This run uses the IHP SG13G2 PDK with a modified .lib file. The gates' delay, capacitance and power values were changed, so the results differ from those of the original IHP SG13G2. The other PDK files (.lef, .gds, wire RC) are unchanged.

--- src/rtl/alu_seq.sv ---
// alu_seq: registered WIDTH-generic ALU with valid/ready handshake, a persistent {V,N,Z,C}
// flag register and multi-cycle shifts (one bit per cycle).
// Optional feature macro: ALU_MUL_EN enables the shift-add multiplier for opcode 1111.
// Without it, opcode 1111 completes in one cycle with f=0 and flags=4'b0010.
module alu_seq #(
  parameter int unsigned WIDTH = 8
) (
  input  logic             clk,
  input  logic             reset,
  input  logic             in_valid,
  output logic             in_ready,
  input  logic [3:0]       alu_ctrl,
  input  logic [WIDTH-1:0] a,
  input  logic [WIDTH-1:0] b,
  output logic             out_valid,
  input  logic             out_ready,
  output logic [WIDTH-1:0] f,
  output logic [3:0]       flags
);

  localparam int unsigned SHW = $clog2(WIDTH);
  // Counter holds shift amounts (< 2**SHW) and WIDTH for the multiplier.
  localparam int unsigned CW  = SHW + 1;

  typedef enum logic [1:0] {StIdle, StBusy, StDone} state_e;

  state_e           r_state, w_state_d;
  logic [3:0]       r_op;
  logic [WIDTH-1:0] r_acc;
  logic [CW-1:0]    r_cnt;
  logic [WIDTH-1:0] r_f;
  logic [3:0]       r_flags;

  logic [WIDTH-1:0] w_bp;
  logic [WIDTH:0]   w_sum;
  logic [WIDTH-1:0] w_res1;
  logic             w_c1, w_v1;
  logic [3:0]       w_flg1;
  logic             w_is_shift, w_is_mul, w_go_busy;
  logic [WIDTH-1:0] w_sh_next, w_resb;
  logic             w_sh_out, w_cb;
  logic [3:0]       w_flgb;
  logic             w_accept, w_last;

`ifdef ALU_MUL_EN
  logic [2*WIDTH-1:0] r_prod, r_mcand, w_prod_next;
  logic [WIDTH-1:0]   r_mplier;
  assign w_is_mul = (alu_ctrl == 4'b1111);
`else
  assign w_is_mul = 1'b0;
`endif

  assign w_is_shift = (alu_ctrl == 4'b1001) || (alu_ctrl == 4'b1011) || (alu_ctrl == 4'b1101);
  assign w_go_busy  = (w_is_shift && (b[SHW-1:0] != '0)) || w_is_mul;
  assign w_accept   = (r_state == StIdle) && in_valid;
  assign w_last     = (r_cnt == CW'(1));
  assign f          = r_f;
  assign flags      = r_flags;

  // Single-cycle result and flags computed straight from the presented operands.
  always_comb begin
    w_bp   = '0;
    w_sum  = '0;
    w_res1 = '0;
    w_c1   = 1'b0;
    w_v1   = 1'b0;
    unique case (alu_ctrl[2:1])
      2'b00:   w_bp = '0;
      2'b01:   w_bp = b;
      2'b10:   w_bp = ~b;
      default: w_bp = '1;
    endcase
    w_sum = {1'b0, a} + {1'b0, w_bp} + {{WIDTH{1'b0}}, alu_ctrl[0]};
    if (!alu_ctrl[3]) begin
      w_res1 = w_sum[WIDTH-1:0];
      // 0111 is a plain transfer: the wrap-around carry is not reported.
      w_c1   = w_sum[WIDTH] & (alu_ctrl != 4'b0111);
      w_v1   = (a[WIDTH-1] == w_bp[WIDTH-1]) & (w_sum[WIDTH-1] != a[WIDTH-1]);
    end else begin
      case (alu_ctrl)
        4'b1000: w_res1 = a & b;
        4'b1010: w_res1 = a | b;
        4'b1100: w_res1 = a ^ b;
        4'b1110: w_res1 = ~a;
        4'b1111: w_res1 = '0;  // only reaches DONE directly when the multiplier is absent
        default: w_res1 = a;   // shift by zero
      endcase
    end
    w_flg1 = {w_v1, w_res1[WIDTH-1], (w_res1 == '0), w_c1};
  end

  // One iteration of the multi-cycle datapath and the result it yields on the last step.
  always_comb begin
    w_sh_next = r_acc;
    w_sh_out  = 1'b0;
    case (r_op)
      4'b1001: begin
        w_sh_next = {r_acc[WIDTH-2:0], 1'b0};
        w_sh_out  = r_acc[WIDTH-1];
      end
      4'b1011: begin
        w_sh_next = {1'b0, r_acc[WIDTH-1:1]};
        w_sh_out  = r_acc[0];
      end
      default: begin
        w_sh_next = {r_acc[WIDTH-1], r_acc[WIDTH-1:1]};
        w_sh_out  = r_acc[0];
      end
    endcase
    w_resb = w_sh_next;
    w_cb   = w_sh_out;
`ifdef ALU_MUL_EN
    w_prod_next = r_prod + (r_mplier[0] ? r_mcand : '0);
    if (r_op == 4'b1111) begin
      w_resb = w_prod_next[WIDTH-1:0];
      w_cb   = |w_prod_next[2*WIDTH-1:WIDTH];
    end
`endif
    w_flgb = {1'b0, w_resb[WIDTH-1], (w_resb == '0), w_cb};
  end

  // Next-state and handshake outputs.
  always_comb begin
    w_state_d = r_state;
    in_ready  = 1'b0;
    out_valid = 1'b0;
    unique case (r_state)
      StIdle: begin
        in_ready = 1'b1;
        if (in_valid) w_state_d = w_go_busy ? StBusy : StDone;
      end
      StBusy: begin
        if (w_last) w_state_d = StDone;
      end
      StDone: begin
        out_valid = 1'b1;
        if (out_ready) w_state_d = StIdle;
      end
      default: w_state_d = StIdle;
    endcase
  end

  // State register.
  always_ff @(posedge clk) begin
    if (reset) r_state <= StIdle;
    else       r_state <= w_state_d;
  end

  // Operand capture, iteration and result/flag registers (written only on entry to DONE).
  always_ff @(posedge clk) begin
    if (reset) begin
      r_op    <= '0;
      r_acc   <= '0;
      r_cnt   <= '0;
      r_f     <= '0;
      r_flags <= '0;
`ifdef ALU_MUL_EN
      r_prod   <= '0;
      r_mcand  <= '0;
      r_mplier <= '0;
`endif
    end else if (w_accept) begin
      r_op  <= alu_ctrl;
      r_acc <= a;
      r_cnt <= w_is_mul ? CW'(WIDTH) : {1'b0, b[SHW-1:0]};
`ifdef ALU_MUL_EN
      r_prod   <= '0;
      r_mcand  <= {{WIDTH{1'b0}}, a};
      r_mplier <= b;
`endif
      if (!w_go_busy) begin
        r_f     <= w_res1;
        r_flags <= w_flg1;
      end
    end else if (r_state == StBusy) begin
      r_acc <= w_sh_next;
      r_cnt <= r_cnt - CW'(1);
`ifdef ALU_MUL_EN
      r_prod   <= w_prod_next;
      r_mcand  <= r_mcand << 1;
      r_mplier <= r_mplier >> 1;
`endif
      if (w_last) begin
        r_f     <= w_resb;
        r_flags <= w_flgb;
      end
    end
  end

endmodule

--- config.mk ---
export PLATFORM = ihp-sg13g2
export DESIGN_NAME = alu_seq
export DESIGN_NICKNAME = d
export VERILOG_FILES = /design/src/rtl/alu_seq.sv
export SDC_FILE = /design/constraint.sdc
export NUM_CORES = 1
export LEC_CHECK = 0
export BUFFER_PORTS_ARGS = -buffer_cell sg13g2_buf_2
export CAP_MARGIN = 20
export CORE_ASPECT_RATIO = 0.6
export CORE_UTILIZATION = 60
export CTS_CLUSTER_DIAMETER = 60
export DETAILED_ROUTE_END_ITERATION = 16
export LIB_FILES = /design/modified/sg13g2_stdcell_typ_1p20V_25C.lib
export PLACE_DENSITY = 0.89
export SYNTH_ARGS = -nofsm -noshare
export SYNTH_HDL_FRONTEND = slang
export SYNTH_SLANG_ARGS = --single-unit
--- constraint.sdc ---
create_clock -name clk -period 2.2 [get_ports clk]
set_input_delay 0.55 -clock clk [delete_from_list [all_inputs] [get_ports clk]]
set_output_delay 0.55 -clock clk [all_outputs]
set_load 0.03 [all_outputs]
--- ihp-sg13g2_excerpts/config.mk ---
# Some lines of ihp-sg13g2/config.mk
# The design's config.mk overrides what is set with ?=.
export DONT_USE_CELLS += \
sg13g2_lgcp_1 \
sg13g2_sighold \
sg13g2_slgcp_1 \
sg13g2_dfrbp_2
export IO_PLACER_V ?= Metal2
export IO_PLACER_H ?= Metal3
export MIN_ROUTING_LAYER    ?= Metal2
export MAX_ROUTING_LAYER    ?= Metal5
--- ihp-sg13g2_excerpts/tech.lef ---
# Some lines of ihp-sg13g2/lef/sg13g2_tech.lef
LAYER Metal2
  TYPE ROUTING ;
  DIRECTION VERTICAL ;
  PITCH 0.48 ;
  WIDTH 0.20 ;
END Metal2
LAYER Metal3
  TYPE ROUTING ;
  DIRECTION HORIZONTAL ;
  PITCH 0.42 ;
  WIDTH 0.20 ;
END Metal3
LAYER Metal4
  TYPE ROUTING ;
  DIRECTION VERTICAL ;
  PITCH 0.48 ;
  WIDTH 0.20 ;
END Metal4
LAYER Metal5
  TYPE ROUTING ;
  DIRECTION HORIZONTAL ;
  PITCH 0.42 ;
  WIDTH 0.20 ;
END Metal5
# Some lines of ihp-sg13g2/lef/sg13g2_stdcell.lef
SITE CoreSite
  CLASS CORE ;
  SIZE 0.48 BY 3.78 ;
END CoreSite
--- ihp-sg13g2_excerpts/setRC.tcl ---
# Some lines of ihp-sg13g2/setRC.tcl
# Resistance in kohm and capacitance in pF, per um of wire. Final timing uses extracted values instead.
set_layer_rc -layer Metal2 -resistance 2.53519E-03 -capacitance 1.69121E-04
set_layer_rc -layer Metal3 -resistance 1.54329E-03 -capacitance 1.82832E-04
set_layer_rc -layer Metal4 -resistance 6.31424E-04 -capacitance 1.66454E-04
set_layer_rc -layer Metal5 -resistance 6.84051E-04 -capacitance 8.57431E-05
set_wire_rc -signal -resistance 2.07259E-03 -capacitance 1.73072E-04
set_wire_rc -clock -resistance 2.48603E-03 -capacitance 1.44812E-04
--- ihp-sg13g2_excerpts/modified/cells.lib ---
/* modified .lib: these are not the original PDK's values */
/* An excerpt, not the whole library; the values are the modified ones that the flow read. Cells:
   for some kinds of gate, the type with the most instances after synthesis (run 1). It also covers
   part of the worst setup path after layout (run 1). Delay tables are given for some arcs of that
   path, cut to the rows and columns near its slews and loads. Where several tables fit an arc's
   edges, the slowest sets its delay; tables that set no delay on this path are left out. Further
   tables are examples, with their first few index points only. Other cells, attributes and tables
   are omitted. */
/* /design/modified/sg13g2_stdcell_typ_1p20V_25C.lib (modified) */
library (sg13g2_stdcell_typ_1p20V_25C) {
  delay_model : table_lookup;
  capacitive_load_unit (1,pf);
  leakage_power_unit : "1pW";
  time_unit : "1ns";
  voltage_unit : "1V";
  input_threshold_pct_fall : 50;
  input_threshold_pct_rise : 50;
  nom_voltage : 1.2;
  output_threshold_pct_fall : 50;
  output_threshold_pct_rise : 50;
  slew_lower_threshold_pct_fall : 20;
  slew_lower_threshold_pct_rise : 20;
  slew_upper_threshold_pct_fall : 80;
  slew_upper_threshold_pct_rise : 80;
  power_lut_template (POWER_7x7ds1) {
    variable_1 : input_transition_time;
    variable_2 : total_output_net_capacitance;
  }
  lu_table_template (TIMING_DELAY_7x7ds1) {
    variable_1 : input_net_transition;
    variable_2 : total_output_net_capacitance;
  }
  power_lut_template (passive_POWER_7x1ds1) {
    variable_1 : input_transition_time;
  }
  cell (sg13g2_a21o_1) {
    area : 12.7008;
    pin (X) {
      direction : "output";
      function : "((A1*A2)+B1)";
      timing () {
        related_pin : "A1";
        timing_sense : positive_unate;
        timing_type : combinational;
        when : "!B1";
        cell_fall (TIMING_DELAY_7x7ds1) {
          index_1 ("0.0186, 0.0966");
          index_2 ("0.001, 0.0234");
          values ( \
            "0.109517, 0.185247", \
            "0.145078, 0.221614" \
          );
        }
      }
    }
    pin (A1) {
      direction : "input";
      capacitance : 0.00222842;
      rise_capacitance : 0.00222218;
      fall_capacitance : 0.00223466;
    }
    pin (A2) {
      direction : "input";
      capacitance : 0.00230202;
      rise_capacitance : 0.00233814;
      fall_capacitance : 0.00226589;
    }
    pin (B1) {
      direction : "input";
      capacitance : 0.00215794;
      rise_capacitance : 0.00221069;
      fall_capacitance : 0.00210519;
    }
  }
  cell (sg13g2_a21oi_1) {
    area : 9.072;
    cell_leakage_power : 131.649;
    pin (Y) {
      direction : "output";
      function : "!((A1*A2)+B1)";
    }
    pin (A1) {
      direction : "input";
      capacitance : 0.00247141;
      rise_capacitance : 0.00244845;
      fall_capacitance : 0.00249437;
    }
    pin (A2) {
      direction : "input";
      capacitance : 0.00250058;
      rise_capacitance : 0.00253857;
      fall_capacitance : 0.00246259;
    }
    pin (B1) {
      direction : "input";
      capacitance : 0.0023602;
      rise_capacitance : 0.00241802;
      fall_capacitance : 0.00230239;
    }
  }
  cell (sg13g2_a21oi_2) {
    area : 14.5152;
    pin (Y) {
      direction : "output";
      function : "!((A1*A2)+B1)";
      timing () {
        related_pin : "A1";
        timing_sense : negative_unate;
        timing_type : combinational;
        cell_rise (TIMING_DELAY_7x7ds1) {
          index_1 ("0.0186, 0.0966");
          index_2 ("0.001, 0.0468");
          values ( \
            "0.0508001, 0.212439", \
            "0.0800845, 0.250963" \
          );
        }
      }
    }
    pin (A1) {
      direction : "input";
      capacitance : 0.00476669;
      rise_capacitance : 0.00472165;
      fall_capacitance : 0.00481173;
    }
    pin (A2) {
      direction : "input";
      capacitance : 0.00498583;
      rise_capacitance : 0.00506052;
      fall_capacitance : 0.00491114;
    }
    pin (B1) {
      direction : "input";
      capacitance : 0.00462489;
      rise_capacitance : 0.00474095;
      fall_capacitance : 0.00450882;
    }
  }
  cell (sg13g2_and2_1) {
    area : 9.072;
    cell_leakage_power : 255.955;
    pin (X) {
      direction : "output";
      function : "(A*B)";
      timing () {
        related_pin : "A";
        timing_sense : positive_unate;
        timing_type : combinational;
        cell_rise (TIMING_DELAY_7x7ds1) {
          index_1 ("0.0186, 0.0966");
          index_2 ("0.001, 0.0234, 0.039");
          values ( \
            "0.0749162, 0.152643, 0.202027", \
            "0.111291, 0.190117, 0.239415" \
          );
        }
      }
    }
    pin (A) {
      direction : "input";
      capacitance : 0.00236458;
      rise_capacitance : 0.00236626;
      fall_capacitance : 0.00236289;
    }
    pin (B) {
      direction : "input";
      capacitance : 0.00235859;
      rise_capacitance : 0.00240823;
      fall_capacitance : 0.00230895;
    }
  }
  cell (sg13g2_buf_1) {
    area : 7.2576;
    cell_leakage_power : 236.078;
    pin (X) {
      direction : "output";
      function : "A";
    }
    pin (A) {
      direction : "input";
      capacitance : 0.00258026;
      rise_capacitance : 0.00261371;
      fall_capacitance : 0.00254682;
    }
  }
  cell (sg13g2_buf_2) {
    area : 9.072;
    pin (X) {
      direction : "output";
      function : "A";
      timing () {
        related_pin : "A";
        timing_sense : positive_unate;
        timing_type : combinational;
        cell_rise (TIMING_DELAY_7x7ds1) {
          index_1 ("0.0186, 0.0966");
          index_2 ("0.001, 0.0468");
          values ( \
            "0.067282, 0.151442", \
            "0.11221, 0.197668" \
          );
        }
      }
    }
    pin (A) {
      direction : "input";
      capacitance : 0.00298596;
      rise_capacitance : 0.00303582;
      fall_capacitance : 0.00293609;
    }
  }
  cell (sg13g2_dfrbpq_1) {
    area : 48.9888;
    cell_leakage_power : 934.244;
    pin (Q) {
      direction : "output";
      function : "IQ";
      timing () {
        related_pin : "CLK";
        timing_sense : non_unate;
        timing_type : rising_edge;
        cell_rise (TIMING_DELAY_7x7ds1) {
          index_1 ("0.0186, 0.0966");
          index_2 ("0.001, 0.0234, 0.039");
          values ( \
            "0.137555, 0.194969, 0.233087", \
            "0.170617, 0.228538, 0.266758" \
          );
        }
      }
    }
    pin (CLK) {
      direction : "input";
      capacitance : 0.00271429;
      rise_capacitance : 0.00290996;
      fall_capacitance : 0.002486;
      internal_power () {
        rise_power (passive_POWER_7x1ds1) {
          index_1 ("0.0186, 0.0966, 0.174");
          values ( \
            "0.00894791, 0.00863501, 0.00865639" \
          );
        }
      }
    }
    pin (D) {
      direction : "input";
      capacitance : 0.00139123;
      rise_capacitance : 0.00138134;
      fall_capacitance : 0.00140113;
    }
    pin (RESET_B) {
      direction : "input";
      capacitance : 0.00498493;
      rise_capacitance : 0.00499466;
      fall_capacitance : 0.00497681;
    }
    ff (IQ,IQN) {
      clear : "RESET_B'";
      clocked_on : "CLK";
      next_state : "D";
    }
  }
  cell (sg13g2_inv_1) {
    area : 5.4432;
    cell_leakage_power : 112.776;
    pin (Y) {
      direction : "output";
      function : "!(A)";
      timing () {
        related_pin : "A";
        timing_sense : negative_unate;
        timing_type : combinational;
        cell_rise (TIMING_DELAY_7x7ds1) {
          index_1 ("0.0186, 0.0966, 0.174");
          index_2 ("0.001, 0.0234");
          values ( \
            "0.0146009, 0.0602768", \
            "0.0282817, 0.0904391", \
            "0.0351161, 0.114331" \
          );
        }
      }
    }
    pin (A) {
      direction : "input";
      capacitance : 0.00220794;
      rise_capacitance : 0.00224778;
      fall_capacitance : 0.0021681;
    }
  }
  cell (sg13g2_mux2_1) {
    area : 18.144;
    cell_leakage_power : 371.972;
    pin (X) {
      direction : "output";
      function : "(!S*A0)+(S*A1)";
      timing () {
        related_pin : "A0";
        timing_sense : positive_unate;
        timing_type : combinational;
        cell_rise (TIMING_DELAY_7x7ds1) {
          index_1 ("0.0186, 0.0966");
          index_2 ("0.001, 0.0234");
          values ( \
            "0.0528785, 0.100146", \
            "0.0766482, 0.124138" \
          );
        }
      }
    }
    pin (A0) {
      direction : "input";
      capacitance : 0.00311422;
      rise_capacitance : 0.00316177;
      fall_capacitance : 0.00306665;
    }
    pin (A1) {
      direction : "input";
      capacitance : 0.00323076;
      rise_capacitance : 0.00327813;
      fall_capacitance : 0.0031834;
    }
    pin (S) {
      direction : "input";
      capacitance : 0.00565635;
      rise_capacitance : 0.00570818;
      fall_capacitance : 0.00560451;
    }
  }
  cell (sg13g2_nand2_1) {
    area : 7.2576;
    cell_leakage_power : 155.179;
    pin (Y) {
      direction : "output";
      function : "!(A*B)";
      timing () {
        related_pin : "A";
        timing_sense : negative_unate;
        timing_type : combinational;
        cell_fall (TIMING_DELAY_7x7ds1) {
          index_1 ("0.0966, 0.174");
          index_2 ("0.001, 0.0234");
          values ( \
            "0.0370518, 0.115919", \
            "0.0460409, 0.140839" \
          );
        }
      }
      timing () {
        related_pin : "B";
        timing_sense : negative_unate;
        timing_type : combinational;
        cell_fall (TIMING_DELAY_7x7ds1) {
          index_1 ("0.0966, 0.174");
          index_2 ("0.001, 0.0234, 0.039");
          values ( \
            "0.0417861, 0.115542, 0.16067", \
            "0.0517798, 0.137451, 0.184801" \
          );
        }
      }
    }
    pin (A) {
      direction : "input";
      capacitance : 0.00282821;
      rise_capacitance : 0.00286909;
      fall_capacitance : 0.00278734;
    }
    pin (B) {
      direction : "input";
      capacitance : 0.00291856;
      rise_capacitance : 0.00303411;
      fall_capacitance : 0.002803;
    }
  }
  cell (sg13g2_nor2_1) {
    area : 7.2576;
    cell_leakage_power : 109.459;
    pin (Y) {
      direction : "output";
      function : "!(A+B)";
      timing () {
        related_pin : "A";
        timing_sense : negative_unate;
        timing_type : combinational;
        cell_rise (TIMING_DELAY_7x7ds1) {
          index_1 ("0.0186, 0.0966, 0.174");
          index_2 ("0.001, 0.0234");
          values ( \
            "0.0264272, 0.108938", \
            "0.0413347, 0.128545", \
            "0.0494348, 0.145653" \
          );
        }
      }
      internal_power () {
        related_pin : "B";
        rise_power (POWER_7x7ds1) {
          index_1 ("0.0186, 0.0966, 0.174");
          index_2 ("0.001, 0.0234");
          values ( \
            "0.00161027, 0.00191146", \
            "0.00155014, 0.00172886", \
            "0.00166122, 0.00171292" \
          );
        }
      }
    }
    pin (A) {
      direction : "input";
      capacitance : 0.00304068;
      rise_capacitance : 0.00301218;
      fall_capacitance : 0.00306918;
    }
    pin (B) {
      direction : "input";
      capacitance : 0.00291906;
      rise_capacitance : 0.00299277;
      fall_capacitance : 0.00284534;
    }
  }
  cell (sg13g2_o21ai_1) {
    area : 9.072;
    cell_leakage_power : 243.149;
    pin (Y) {
      direction : "output";
      function : "!((A1+A2)*B1)";
      timing () {
        related_pin : "B1";
        timing_sense : negative_unate;
        timing_type : combinational;
        when : "(!A1 * A2)";
        cell_rise (TIMING_DELAY_7x7ds1) {
          index_1 ("0.0186, 0.0966, 0.174");
          index_2 ("0.001, 0.0234, 0.039");
          values ( \
            "0.0214933, 0.0851677, 0.128044", \
            "0.0409934, 0.12075, 0.164558", \
            "0.0512601, 0.150429, 0.197826" \
          );
        }
      }
      internal_power () {
        related_pin : "B1";
        rise_power (POWER_7x7ds1) {
          index_1 ("0.0186, 0.0966");
          index_2 ("0.001, 0.0234");
          values ( \
            "0.0019678, 0.00256453", \
            "0.00178959, 0.00229028" \
          );
        }
      }
    }
    pin (A1) {
      direction : "input";
      capacitance : 0.00289953;
      rise_capacitance : 0.00297919;
      fall_capacitance : 0.00281987;
    }
    pin (A2) {
      direction : "input";
      capacitance : 0.00287292;
      rise_capacitance : 0.00303368;
      fall_capacitance : 0.00271215;
    }
    pin (B1) {
      direction : "input";
      capacitance : 0.00276028;
      rise_capacitance : 0.00283767;
      fall_capacitance : 0.00268289;
    }
  }
  cell (sg13g2_or2_1) {
    area : 9.072;
    cell_leakage_power : 227.492;
    pin (X) {
      direction : "output";
      function : "(A+B)";
      timing () {
        related_pin : "A";
        timing_sense : positive_unate;
        timing_type : combinational;
        cell_rise (TIMING_DELAY_7x7ds1) {
          index_1 ("0.0186, 0.0966");
          index_2 ("0.001, 0.0234, 0.039");
          values ( \
            "0.0360747, 0.0782982, 0.106095", \
            "0.0598595, 0.102418, 0.130249" \
          );
        }
      }
    }
    pin (A) {
      direction : "input";
      capacitance : 0.00237;
      rise_capacitance : 0.00236093;
      fall_capacitance : 0.00237906;
    }
    pin (B) {
      direction : "input";
      capacitance : 0.00220524;
      rise_capacitance : 0.002255;
      fall_capacitance : 0.00215546;
    }
  }
  cell (sg13g2_tiehi) {
    area : 7.2576;
    cell_leakage_power : 99.8737;
    pin (L_HI) {
      direction : "output";
      function : "1";
    }
  }
  cell (sg13g2_xnor2_1) {
    area : 14.5152;
    cell_leakage_power : 360.319;
    pin (Y) {
      direction : "output";
      function : "!(A^B)";
      timing () {
        related_pin : "A";
        timing_sense : non_unate;
        timing_type : combinational;
        cell_rise (TIMING_DELAY_7x7ds1) {
          index_1 ("0.0186, 0.0966");
          index_2 ("0.001, 0.0234");
          values ( \
            "0.0549401, 0.188279", \
            "0.0827572, 0.220769" \
          );
        }
      }
    }
    pin (A) {
      direction : "input";
      capacitance : 0.00466609;
      rise_capacitance : 0.00469363;
      fall_capacitance : 0.00463854;
    }
    pin (B) {
      direction : "input";
      capacitance : 0.0042233;
      rise_capacitance : 0.00424098;
      fall_capacitance : 0.00420562;
    }
  }
}
(results with the modified .lib)
Word-level counts from Yosys, hierarchy flattened
Cells that the tools add are included.
W data, S select, Z words.
{ "totals": {"ff_bits": 30, "input_bits": 24, "output_inout_bits": 14} }
{ "classes": {"add_sub_neg": 3, "eq_ne": 22, "mux": 26, "bitwise_logic": 7, "reduce_logical": 13} }
{ "op_table": {"columns": ["operator", "count"], "rows": [
  ["$mux W8", 7],
  ["$eq A4 B4 Y1 const B", 10],
  ["$pmux W8 S5", 1],
  ["$mux W4", 6],
  ["$pmux W8 S3", 1],
  ["$logic_not A8 Y1", 2],
  ["$not A8 Y8", 2],
  ["$pmux W8 S2", 1],
  ["$add A8 B8 Y9", 1],
  ["$add A9 B1 Y9", 1],
  ["$and A8 B8 Y8", 1],
  ["$mux W2", 4],
  ["$ne A2 B2 Y1 const B", 4],
  ["$or A8 B8 Y8", 1],
  ["$xor A8 B8 Y8", 1],
  ["$pmux W2 S3", 1],
  ["$reduce_and A3 Y1", 2],
  ["$mux W1", 5],
  ["$eq A2 B1 Y1 const B", 2],
  ["$eq A2 B2 Y1 const B", 2],
  ["$eq A4 B1 Y1 const B", 1],
  ["$logic_not A2 Y1", 2],
  ["$ne A4 B3 Y1 const B", 1],
  ["$reduce_bool A2 Y1", 2],
  ["7 further kinds", 10]
]} }

Logic depth before layout (Yosys ltp)
Gate-level depths: netlist (run 1).
{ "depth": {"ltp_word": 9, "depth_mapped": 11, "mapped_depth_nobuf": 9} }

Least setup slack after synthesis (run 1)
Ideal clock, no wire load.
{ "synth_timing": {"path_type": "input -> register", "start": "in alu_ctrl[1]", "end": "reg r_flags[0] (netlist: flags[0])", "setup_time_ns": 0.121, "arrival_ns": 1.721, "required_time_ns": 2.079, "slack_ns": 0.358, "path_stages": 10, "path_buffers": 1, "cell_sequence": "buf_8 -> mux2_2 -> a22oi_1 -> nand2_1 -> a221oi_1 -> a21o_1 -> a21oi_2 -> o21ai_1 -> a21o_1 -> a221oi_1"} }
{ "synth_between": {"elab_chain_len": 8, "elab_cells_between_ends": 19} }
{ "synth_lines": {"columns": ["item", "line", "source"], "rows": [
  ["from (decl)", "12", "input logic [3:0] alu_ctrl,"],
  ["$eq A2 B2 Y1, or another cell as far along", "67", "unique case (alu_ctrl[2:1])"],
  ["$pmux W8 S3", "67", null],
  ["$add A8 B8 Y9", "73", "w_sum = {1'b0, a} + {1'b0, w_bp} + {{WIDTH{1'b0}}, alu_ctrl[0]};"],
  ["$add A9 B1 Y9", "73", null],
  ["$and A1 B1 Y1", "77", "w_c1 = w_sum[WIDTH] & (alu_ctrl != 4'b0111);"],
  ["$mux W1", "74", "if (!alu_ctrl[3]) begin"],
  ["$mux W4", "171", "if (!w_go_busy) begin"],
  ["$mux W4", "162", "end else if (w_accept) begin"],
  ["to (signal assigned)", "173", "r_flags <= w_flg1;"],
  ["to (signal assigned)", "185", "r_flags <= w_flgb;"],
  ["to (decl)", "32", "logic [3:0] r_flags;"]
]} }
Several ways; a longest one is shown, not always the timed one. The select of a mux whose other input is x is not followed.
A chain may end at the register's enable or synchronous reset.

Final worst setup path (run 1)
Ends and elaborated chain as after synthesis.

Use of the excerpt's cells after synthesis (run 1)
{ "synth_cell_usage": {"columns": ["cell_type", "count", "area_um2"], "rows": [
  ["o21ai_1", 50, 453.6],
  ["nor2_1", 48, 348.4],
  ["nand2_1", 38, 275.8],
  ["a21oi_1", 34, 308.4],
  ["dfrbpq_1", 29, 1420.7],
  ["buf_1", 20, 145.2],
  ["mux2_1", 17, 308.4],
  ["inv_1", 17, 92.5],
  ["and2_1", 8, 72.6],
  ["a21o_1", 7, 88.9],
  ["or2_1", 7, 63.5],
  ["xnor2_1", 6, 87.1],
  ["buf_2", 2, 18.1],
  ["a21oi_2", 1, 14.5],
  ["tiehi", 1, 7.3],
  ["types not in the excerpt (17)", 96, 1075.3],
  ["total", 381, 4780.3]
]} }

Worst setup path after layout (run 1), arc by arc
With extracted wires. A load is pins plus wire; the timer also models wire resistance, so a delay can differ from the table's value at that load.
{ "layout_path_start": {"path_type": "input -> register", "input_arrival_ns": 0.5500} }
{ "layout_path_arcs": {"columns": ["cell_type", "arc", "edges", "input_wire_delay_ns", "in_slew_ns", "fanout", "output_load_pF", "cell_delay_ns"], "rows": [
  ["buf_2", "A to X", "rise to rise", 0.0000, 0.0001, 7, 0.0283, 0.1063],
  ["buf_1", "A to X", "rise to rise", 0.0002, 0.0797, 7, 0.0299, 0.1916],
  ["buf_1", "A to X", "rise to rise", 0.0006, 0.1532, 8, 0.0333, 0.2310],
  ["nand2_1", "A to Y", "rise to fall", 0.0004, 0.1702, 1, 0.0046, 0.0608],
  ["o21ai_1", "B1 to Y", "fall to rise", 0.0001, 0.0441, 6, 0.0248, 0.1004],
  ["o21ai_1", "B1 to Y", "rise to fall", 0.0002, 0.2206, 2, 0.0085, 0.0952],
  ["a21o_1", "A1 to X", "fall to fall", 0.0001, 0.0747, 1, 0.0119, 0.1722],
  ["a21oi_2", "A1 to Y", "fall to rise", 0.0002, 0.0644, 4, 0.0215, 0.1425],
  ["nand2_1", "B to Y", "rise to fall", 0.0001, 0.1350, 1, 0.0064, 0.0661],
  ["a21o_1", "A2 to X", "fall to fall", 0.0001, 0.0414, 1, 0.0031, 0.1377],
  ["a221oi_1", "B2 to Y", "fall to rise", 0.0000, 0.0329, 1, 0.0024, 0.1492]
]} }
{ "layout_capture": {"arrival_ns": 2.0052, "required_time_ns": 2.3456, "slack_ns": 0.3405} }

(results with the modified .lib)
==> reports/metrics.csv, run 1 <==
stage,metric,value,unit
status,status,finished clean,
power,power density over the cells,248.0,nW/um^2
global_routing,global routing Metal4 resource utilization,0.1757,%
clock_network,post-CTS sizing,0,
drt,Vias,2955,
yosys,area of the mapped netlist,4781,sq um
timing,Final Setup Violations,0,
global_routing,Global Route Usage Sum,9.635,%
drt,drt pass-1 iters,4,
setup_path,Crit path required time,2.35,ns
timing,fmax,537.8,MHz
power,clock power share,24.3,%
setup_path,crit path cell chain,"buf_2, buf_1, buf_1, nand2_1, o21ai_1, o21ai_1, a21o_1, a21oi_2, nand2_1, a21o_1, a221oi_1",
layout,Area Growth Syn to Fin,15.90,%
timing,Final Hold Fails,0,
floorplanning,Die Width,150.2,um
layout,multi-input logic area,3059,sq um
global_routing,GRT Metal3 Usage,16.80,%
clock_network,CTS Root Cell,buf_4,
clock_network,total clock sinks,29,
drt,Residual DRC,0,
layout,ant diodes,0,
clock_network,postcts setup bufs,0,
drt,Routed Antenna Nets,0,
placement,DP HPWL,8860,um
layout,fill count,359,
placement,routability cong.,0.5106,
clock_network,clk slew on worst S/H paths,0.04,ns
floorplanning,initial core utilization,64.85,%
setup_path,Critical Setup Path Class,in -> reg,
power,leak pwr,245.0,nW
layout,"commonest non-fill, non-tap cell in the layout",o21ai_1,
drt,number of vias per cell,6.287,
drt,Post-Route WL,10730,um
global_routing,first-pass GRT wire length,17810,um
timing,post-layout minimum cycle time,1.860,ns
yosys,Yosys reg bits,29,
yosys,average cell area after synthesis,12.55,sq um
layout,final instance area,5541,sq um
clock_network,clock tree buffer depth,2,
placement,total placed instance area,5383,sq um
power,share of total power in sequential cells,47.1,%
yosys,sequential share of the synthesized area,29.72,%
min_path,Hold Crit Class,reg -> reg,
power,Net Switching,0.0003901,W
yosys,Synth Warn #,1,
yosys,Syn Inst Count,381,
power,total internal power,0.0009837,W
global_routing,pin count of the biggest net entering global routing,9,
setup_path,slowest cell on the critical path,buf_1,
layout,most frequent cells in the layout,"o21ai_1 (50), nor2_1 (48), buf_2 (42), nand2_1 (38)",
floorplanning,area of the die,15650,sq um
clock_network,clock latency on the worst-skew pair,0.28,ns
floorplanning,FP Rows,17,
clock_network,Max H-tree Level,3,
yosys,"Distinct cells, synth",32,
floorplanning,Tapcells,0,
floorplanning,I/O Pins,38,
global_routing,Metal2 Usage GRT,22.11,%
clock_network,CTS Buf Count,9,
setup_path,slowest cell delay on critical path,0.23,ns
timing,unrepaired setup endpoints after global routing,no,
timing,max-fanout violation count,0,
clock_network,hold buffer count at cts,0,
timing,Setup TNS,0,ns
floorplanning,Die Y,104.1,um
placement,IO buf count,37,
global_routing,grt peak-use layer,Metal2,
power,worst vdd ir,5776,uV
timing,Final Max Slew Viols,0,
clock_network,CTS tree,done,
global_routing,initial antenna violation count,0,
power,Tot Pwr,0.001374,W
power,switch share,28.39,%
setup_path,Crit Path Max Fanout,8,
setup_path,worst path bufs/invs,3,
layout,layout cell share with drive strength beyond 1,11.70,%
layout,storage element area,1421,sq um
layout,Final Util,75.17,%
layout,fin cells,470,
timing,Slew headroom,88.80,%
setup_path,family with the most delay on the worst path,compound AO/OA/AOI/OAI gates,
drt,DRT iter0 DRCs,160,
global_routing,vias in the first global route,2954,
placement,placed instance count,458,
power,Gate power share,28.6,%
floorplanning,core area,7372,sq um
drt,routed len/inst,22.83,um
setup_path,crit path capture type,flip-flop,
timing,Final period util,84.52,%
global_routing,GRT overflow,0,
setup_path,CP arrival,2.01,ns
timing,Clock Skew,0.007729,ns
layout,Nets,493,
run,max-cap viol count,0,
timing,Tightest Pin Transition,0.2809,ns
setup_path,startpoint types,input port,
-- worst register-to-register path: cells and delay by family (launching register included) --
kind                   cells  stage delay, ns
AOI/OAI and AO/OA          2            0.44
DFF                        1            0.21
buffers and inverters      2            0.33
and+or+nand+nor            2            0.34
-- power by group through the flow --
stage / clock network (W) / logic [W] / registers, W
after floorplan: 0 / 0.000250 / 0.000663
after global placement: 0 / 0.000370 / 0.000652
after detailed placement: 0 / 0.000383 / 0.000654
after CTS: 0.000338 / 0.000386 / 0.000646
after global routing: 0.000362 / 0.000433 / 0.000650
final: 0.000334 / 0.000393 / 0.000646
-- cells by family after synthesis --
logic type	after synthesis	share of synthesized area, %
compound gates	120	25.23
xor+xnor	6	1.822
buf+inv	41	6.149
flops	29	29.72
mux	19	7.288
other cells	1	0.1518
simple gates	165	29.64
-- synth_stat cells, drive strengths merged --
| cell | number | area, sq um |
|---|---|---|
| nand2b | 11 | 99.79 |
| or3 | 3 | 38.10 |
| tiehi | 1 | 7.258 |
| a21oi | 35 | 323.0 |
| nand3 | 5 | 45.36 |
| nor2b | 12 | 108.9 |
| nor4 | 4 | 43.55 |
| a221oi | 10 | 145.2 |
| xnor2 | 6 | 87.09 |
| or4 | 4 | 58.06 |
| nand3b | 2 | 25.40 |
| dfrbpq | 29 | 1421 |
| o21ai | 50 | 453.6 |
| buf | 24 | 201.4 |
| and2 | 8 | 72.58 |
| nor3 | 13 | 117.9 |
| or2 | 8 | 74.39 |
| and3 | 2 | 25.40 |
| nand4 | 5 | 54.43 |
| a22oi | 18 | 195.3 |
| mux2 | 19 | 348.4 |
| a21o | 7 | 88.91 |
| nor2 | 48 | 348.4 |
| nand2 | 38 | 275.8 |
| and4 | 2 | 29.03 |
| inv | 17 | 92.53 |
-- layout make-up --
cell class,instances,share of cell area (%)
multi-input combinational,310,55.21
inverter,17,1.670
clock buffer,12,2.849
timing repair buffer,73,10.84
sequential,29,25.64
tie,29,3.798
-- sequential cells by signal, indices dropped and copies added (netlist names) --
name     count
f            7
flags        4
r_acc        8
r_cnt        4
r_op         4
r_state      2
-- routing by layer --
layer   wire [um]  share of wire, %  up-vias
Metal5          0                 0        -
Metal4        562               5.2        0
Metal3       5076                47      133
Metal2       5090                47     1304
Metal1          -                 -     1518
-- through the flow --
stage	worst slack [ns]	hold slack (ns)
floorplan	0.3578	0.2466
global placement	0.2117	0.2290
detailed placement	0.1101	0.2298
CTS	0.3918	0.2412
global route	0.2867	0.2588
finish	0.3405	0.2387
-- worst paths after layout --
kind / start / to / slack (ns) / depth (start not counted)
setup reg to reg: r_state[0] / flags[0] / 0.76 / 6
setup / recovery: alu_ctrl[1] / flags[0] / 0.34 / 11
hold / removal: f[1] / f[1] / 0.24 / 2
hold reg to reg: f[1] / f[1] / 0.24 / 2
Power figures use the tool's default switching activity.
==> run 2, diff against run 1 <==
--- a/config.mk
+++ b/config.mk
@@ -8,11 +8,11 @@
 export BUFFER_PORTS_ARGS = -buffer_cell sg13g2_buf_2
 export CAP_MARGIN = 20
 export CORE_ASPECT_RATIO = 0.6
-export CORE_UTILIZATION = 60
+export CORE_UTILIZATION = 54
 export CTS_CLUSTER_DIAMETER = 60
 export DETAILED_ROUTE_END_ITERATION = 16
 export LIB_FILES = /design/modified/sg13g2_stdcell_typ_1p20V_25C.lib
-export PLACE_DENSITY = 0.89
+export PLACE_DENSITY = 0.84
 export SYNTH_ARGS = -nofsm -noshare
 export SYNTH_HDL_FRONTEND = slang
 export SYNTH_SLANG_ARGS = --single-unit
==> constraint.sdc (replaced) <==
create_clock -name clk -period 1.5 [get_ports clk]
set_input_delay 0.375 -clock clk [delete_from_list [all_inputs] [get_ports clk]]
set_output_delay 0.375 -clock clk [all_outputs]
set_load 0.03 [all_outputs]
(results with the modified .lib)
==> run 2 against run 1 <==
Against the previous run:
- the run now ends with negative setup slack unresolved
- clock power grew 49%
- non-clock buffer count grew 58
- die area grew 7.9%
- clock skew grew 0.00053 ns
- sequential power grew 47%
- combinational power grew 70%
- flip-flop and latch count is the same
- wire length grew 14%
- sequential share of layout area shrank 2.4 points
- largest power group unchanged
- highest routed layer is now Metal5
==> reports/metrics.csv, run 2 (same netlist as run 1, synthesis figures left out) <==
stage,metric,value,unit,change
status,status,"finished, violations left",,was finished clean
status,failing checks,negative setup slack,,
setup_path,worst r2r dst,flags[1],,was flags[0]
floorplanning,I/O Pins,38,,unchanged
drt,number of vias per cell,6.322,,was 6.287
global_routing,vias in the first global route,3154,,"was 2,954"
floorplanning,area of the die,16880,sq um,"was 15,650 sq um"
clock_network,clk slew on worst S/H paths,0.04,ns,about the same
placement,IO buf count,37,,unchanged
timing,setup ws final,-0.09077,ns,was 0.3405 ns
layout,"commonest non-fill, non-tap cell in the layout",buf_1,,was o21ai_1
floorplanning,Tapcells,0,,unchanged
drt,Vias,3338,,"was 2,955"
layout,max FFs per register,8,,unchanged
layout,Final Util,74.40,%,was 75.17%
layout,final instance area,6124,sq um,was 5541 sq um
setup_path,crit path cell chain,"buf_16, mux2_2, a22oi_1, nand2_1, a221oi_1, a21o_1, a21oi_2, xnor2_1, a221oi_1, nor2_1",,"was buf_2, buf_1, buf_1, nand2_1, o21ai_1, o21ai_1, a21o_1, a21oi_2, nand2_1, a21o_1, a221oi_1"
power,total internal power,0.001503,W,was 0.0009837 W
clock_network,Max H-tree Level,3,,unchanged
clock_network,clock latency on the worst-skew pair,0.29,ns,was 0.28 ns
setup_path,slowest cell delay on critical path,0.35,ns,was 0.23 ns
timing,Final Setup Violations,6,,was 0
placement,DP HPWL,9781,um,was 8860 um
timing,post-layout minimum cycle time,1.591,ns,
timing,Final period util,106.1,%,
drt,Post-Route WL,12240,um,"was 10,730 um"
drt,Residual DRC,0,,unchanged
min_path,hold path cells,2,,unchanged
setup_path,startpoint types,input port,,unchanged
global_routing,pin count of the biggest net entering global routing,9,,unchanged
power,share of total power in sequential cells,44.8,%,was 47.1%
layout,Reg with most FFs,r_acc,,unchanged
floorplanning,initial core utilization,58.09,%,was 64.85%
setup_path,Critical Setup Path Class,in -> reg,,unchanged
min_path,Hold Crit Class,reg -> reg,,unchanged
timing,Final Max Slew Viols,0,,unchanged
clock_network,CTS Root Cell,buf_4,,unchanged
drt,DRT iter0 DRCs,289,,was 160
timing,Fin Hold WS,0.2461,ns,was 0.2387 ns
global_routing,GRT overflow,0,,unchanged
power,Net Switching,0.0006121,W,was 0.0003901 W
setup_path,CP most frequent cell,a221oi_1,,
floorplanning,Die Y,107.9,um,was 104.1 um
layout,ant diodes,0,,unchanged
clock_network,CTS tree,done,,unchanged
run,max-cap viol count,0,,unchanged
layout,fill count,407,,was 359
setup_path,CP arrival,1.77,ns,was 2.01 ns
drt,Routed Antenna Nets,0,,unchanged
global_routing,Global Route Usage Sum,9.908,%,was 9.635%
power,Gate power share,31.6,%,was 28.6%
power,clock power share,23.6,%,was 24.3%
timing,unrepaired setup endpoints after global routing,yes,,was no
clock_network,total clock sinks,29,,unchanged
placement,routability cong.,0.5156,,was 0.5106
floorplanning,FP Rows,18,,was 17
min_path,HP Start,f[5],,was f[1]
setup_path,Crit path required time,1.68,ns,was 2.35 ns
setup_path,Crit Path Max Fanout,4,,was 8
placement,total placed instance area,5792,sq um,was 5383 sq um
min_path,hold-critical path endpoint,f[5],,was f[1]
setup_path,FF-to-FF path depth,10,,was 6
layout,most frequent cells in the layout,"buf_1 (79), o21ai_1 (50), nor2_1 (48), buf_2 (48), nand2_1 (38)",,"was o21ai_1 (50), nor2_1 (48), buf_2 (42), nand2_1 (38)"
timing,max-fanout violation count,0,,unchanged
layout,Nets,551,,was 493
setup_path,Crit Reg-Reg Startpoint,r_state[0],,unchanged
drt,routed len/inst,23.18,um,was 22.83 um
timing,Slew headroom,85.34,%,was 88.80%
layout,layout cell share with drive strength beyond 1,13.64,%,was 11.70%
clock_network,hold buffer count at cts,0,,unchanged
global_routing,first-pass GRT wire length,19160,um,"was 17,810 um"
timing,Tightest Pin Transition,0.3676,ns,was 0.2809 ns
setup_path,crit path capture type,flip-flop,,unchanged
clock_network,clock tree buffer depth,2,,unchanged
power,worst vdd ir,5984,uV,was 5776 uV
timing,fmax,628.6,MHz,
drt,drt pass-1 iters,5,,was 4
floorplanning,Die Width,156.5,um,was 150.2 um
timing,Clock Skew,0.008257,ns,was 0.007729 ns
setup_path,slowest cell on the critical path,a221oi_1,,was buf_1
setup_path,R2R Setup Slk,0.14,ns,was 0.76 ns
power,power density over the cells,345.5,nW/um^2,was 248.0 nW/um^2
layout,Area Growth Syn to Fin,28.08,%,was 15.90%
global_routing,initial antenna violation count,0,,unchanged
power,leak pwr,288.7,nW,was 245.0 nW
timing,Final Hold Fails,0,,unchanged
floorplanning,core area,8230,sq um,was 7372 sq um
power,switch share,28.93,%,was 28.39%
clock_network,CTS Buf Count,9,,unchanged
[run 2: worst max path at each step]
| stage | from | endpoint | slack (ns) | cells past startpoint |
|---|---|---|---|---|
| 2_1_floorplan | alu_ctrl[1] | flags[0] | -0.16 | 10 |
| 3_3_place_gp | alu_ctrl[2] | f[4] | -0.26 | 11 |
| 3_5_place_dp | b[3] | f[6] | -0.32 | 11 |
| 4_1_cts | b[3] | f[6] | 0.0009 | 11 |
| 5_1_grt | b[2] | flags[0] | -0.16 | 10 |
| 6_report | b[0] | flags[2] | -0.09 | 10 |
[run 2: worst max-delay path: cells and delay by family]
family,cells,cell delay [ns]
simple gates,2,0.12
mux,1,0.12
xor+xnor,1,0.12
buf+inv,1,0.06
compound gates,5,0.98
[run 2: cell type report]
cell class / instances / area (sq um) / area share (%)
clock buffer: 12 / 157.9 / 2.578
timing repair buffer: 131 / 1159 / 18.93
sequential: 29 / 1421 / 23.20
inverter: 17 / 92.53 / 1.511
multi-input combinational: 310 / 3083 / 50.34
tie: 29 / 210.5 / 3.437
[run 2: layer usage]
| metal | track usage [%] | vias up | routed length (um) |
|---|---|---|---|
| Metal3 | 16.15 | 196 | 5535 |
| Metal2 | 24.21 | 1499 | 5572 |
| Metal1 | - | 1638 | - |
| Metal4 | 0.3983 | 5 | 1111 |
| Metal5 | 0 | - | 22 |
[run 2: power by group through the flow]
| stage | logic, W | clock network, W | registers (W) |
|---|---|---|---|
| final | 0.000669 | 0.000498 | 0.000949 |
| after global routing | 0.000730 | 0.000537 | 0.000955 |
| after CTS | 0.000629 | 0.000501 | 0.000948 |
| after detailed placement | 0.000624 | 0 | 0.000960 |
| after global placement | 0.000597 | 0 | 0.000957 |
| after floorplan | 0.000370 | 0 | 0.000973 |
[run 2: stage by stage]
stage	worst slack [ns]	std cells	power, W	setup TNS (ns)
floorplan	-0.1578	409	0.001343	-0.4067
global placement	-0.2643	511	0.001553	-1.932
finish	-0.09077	528	0.002116	-0.4721
detailed placement	-0.3180	511	0.001584	-2.486
CTS	0.0008960	524	0.002079	0
global route	-0.1643	528	0.002222	-0.8437
[run 2: what timing repair did]
item / 4_1_cts / 5_1_grt
setup buffers: 1 / 4
setup endpoints to repair: 1 / 7
gates resized for setup: 1 / 17
pin swaps: 1 / 19
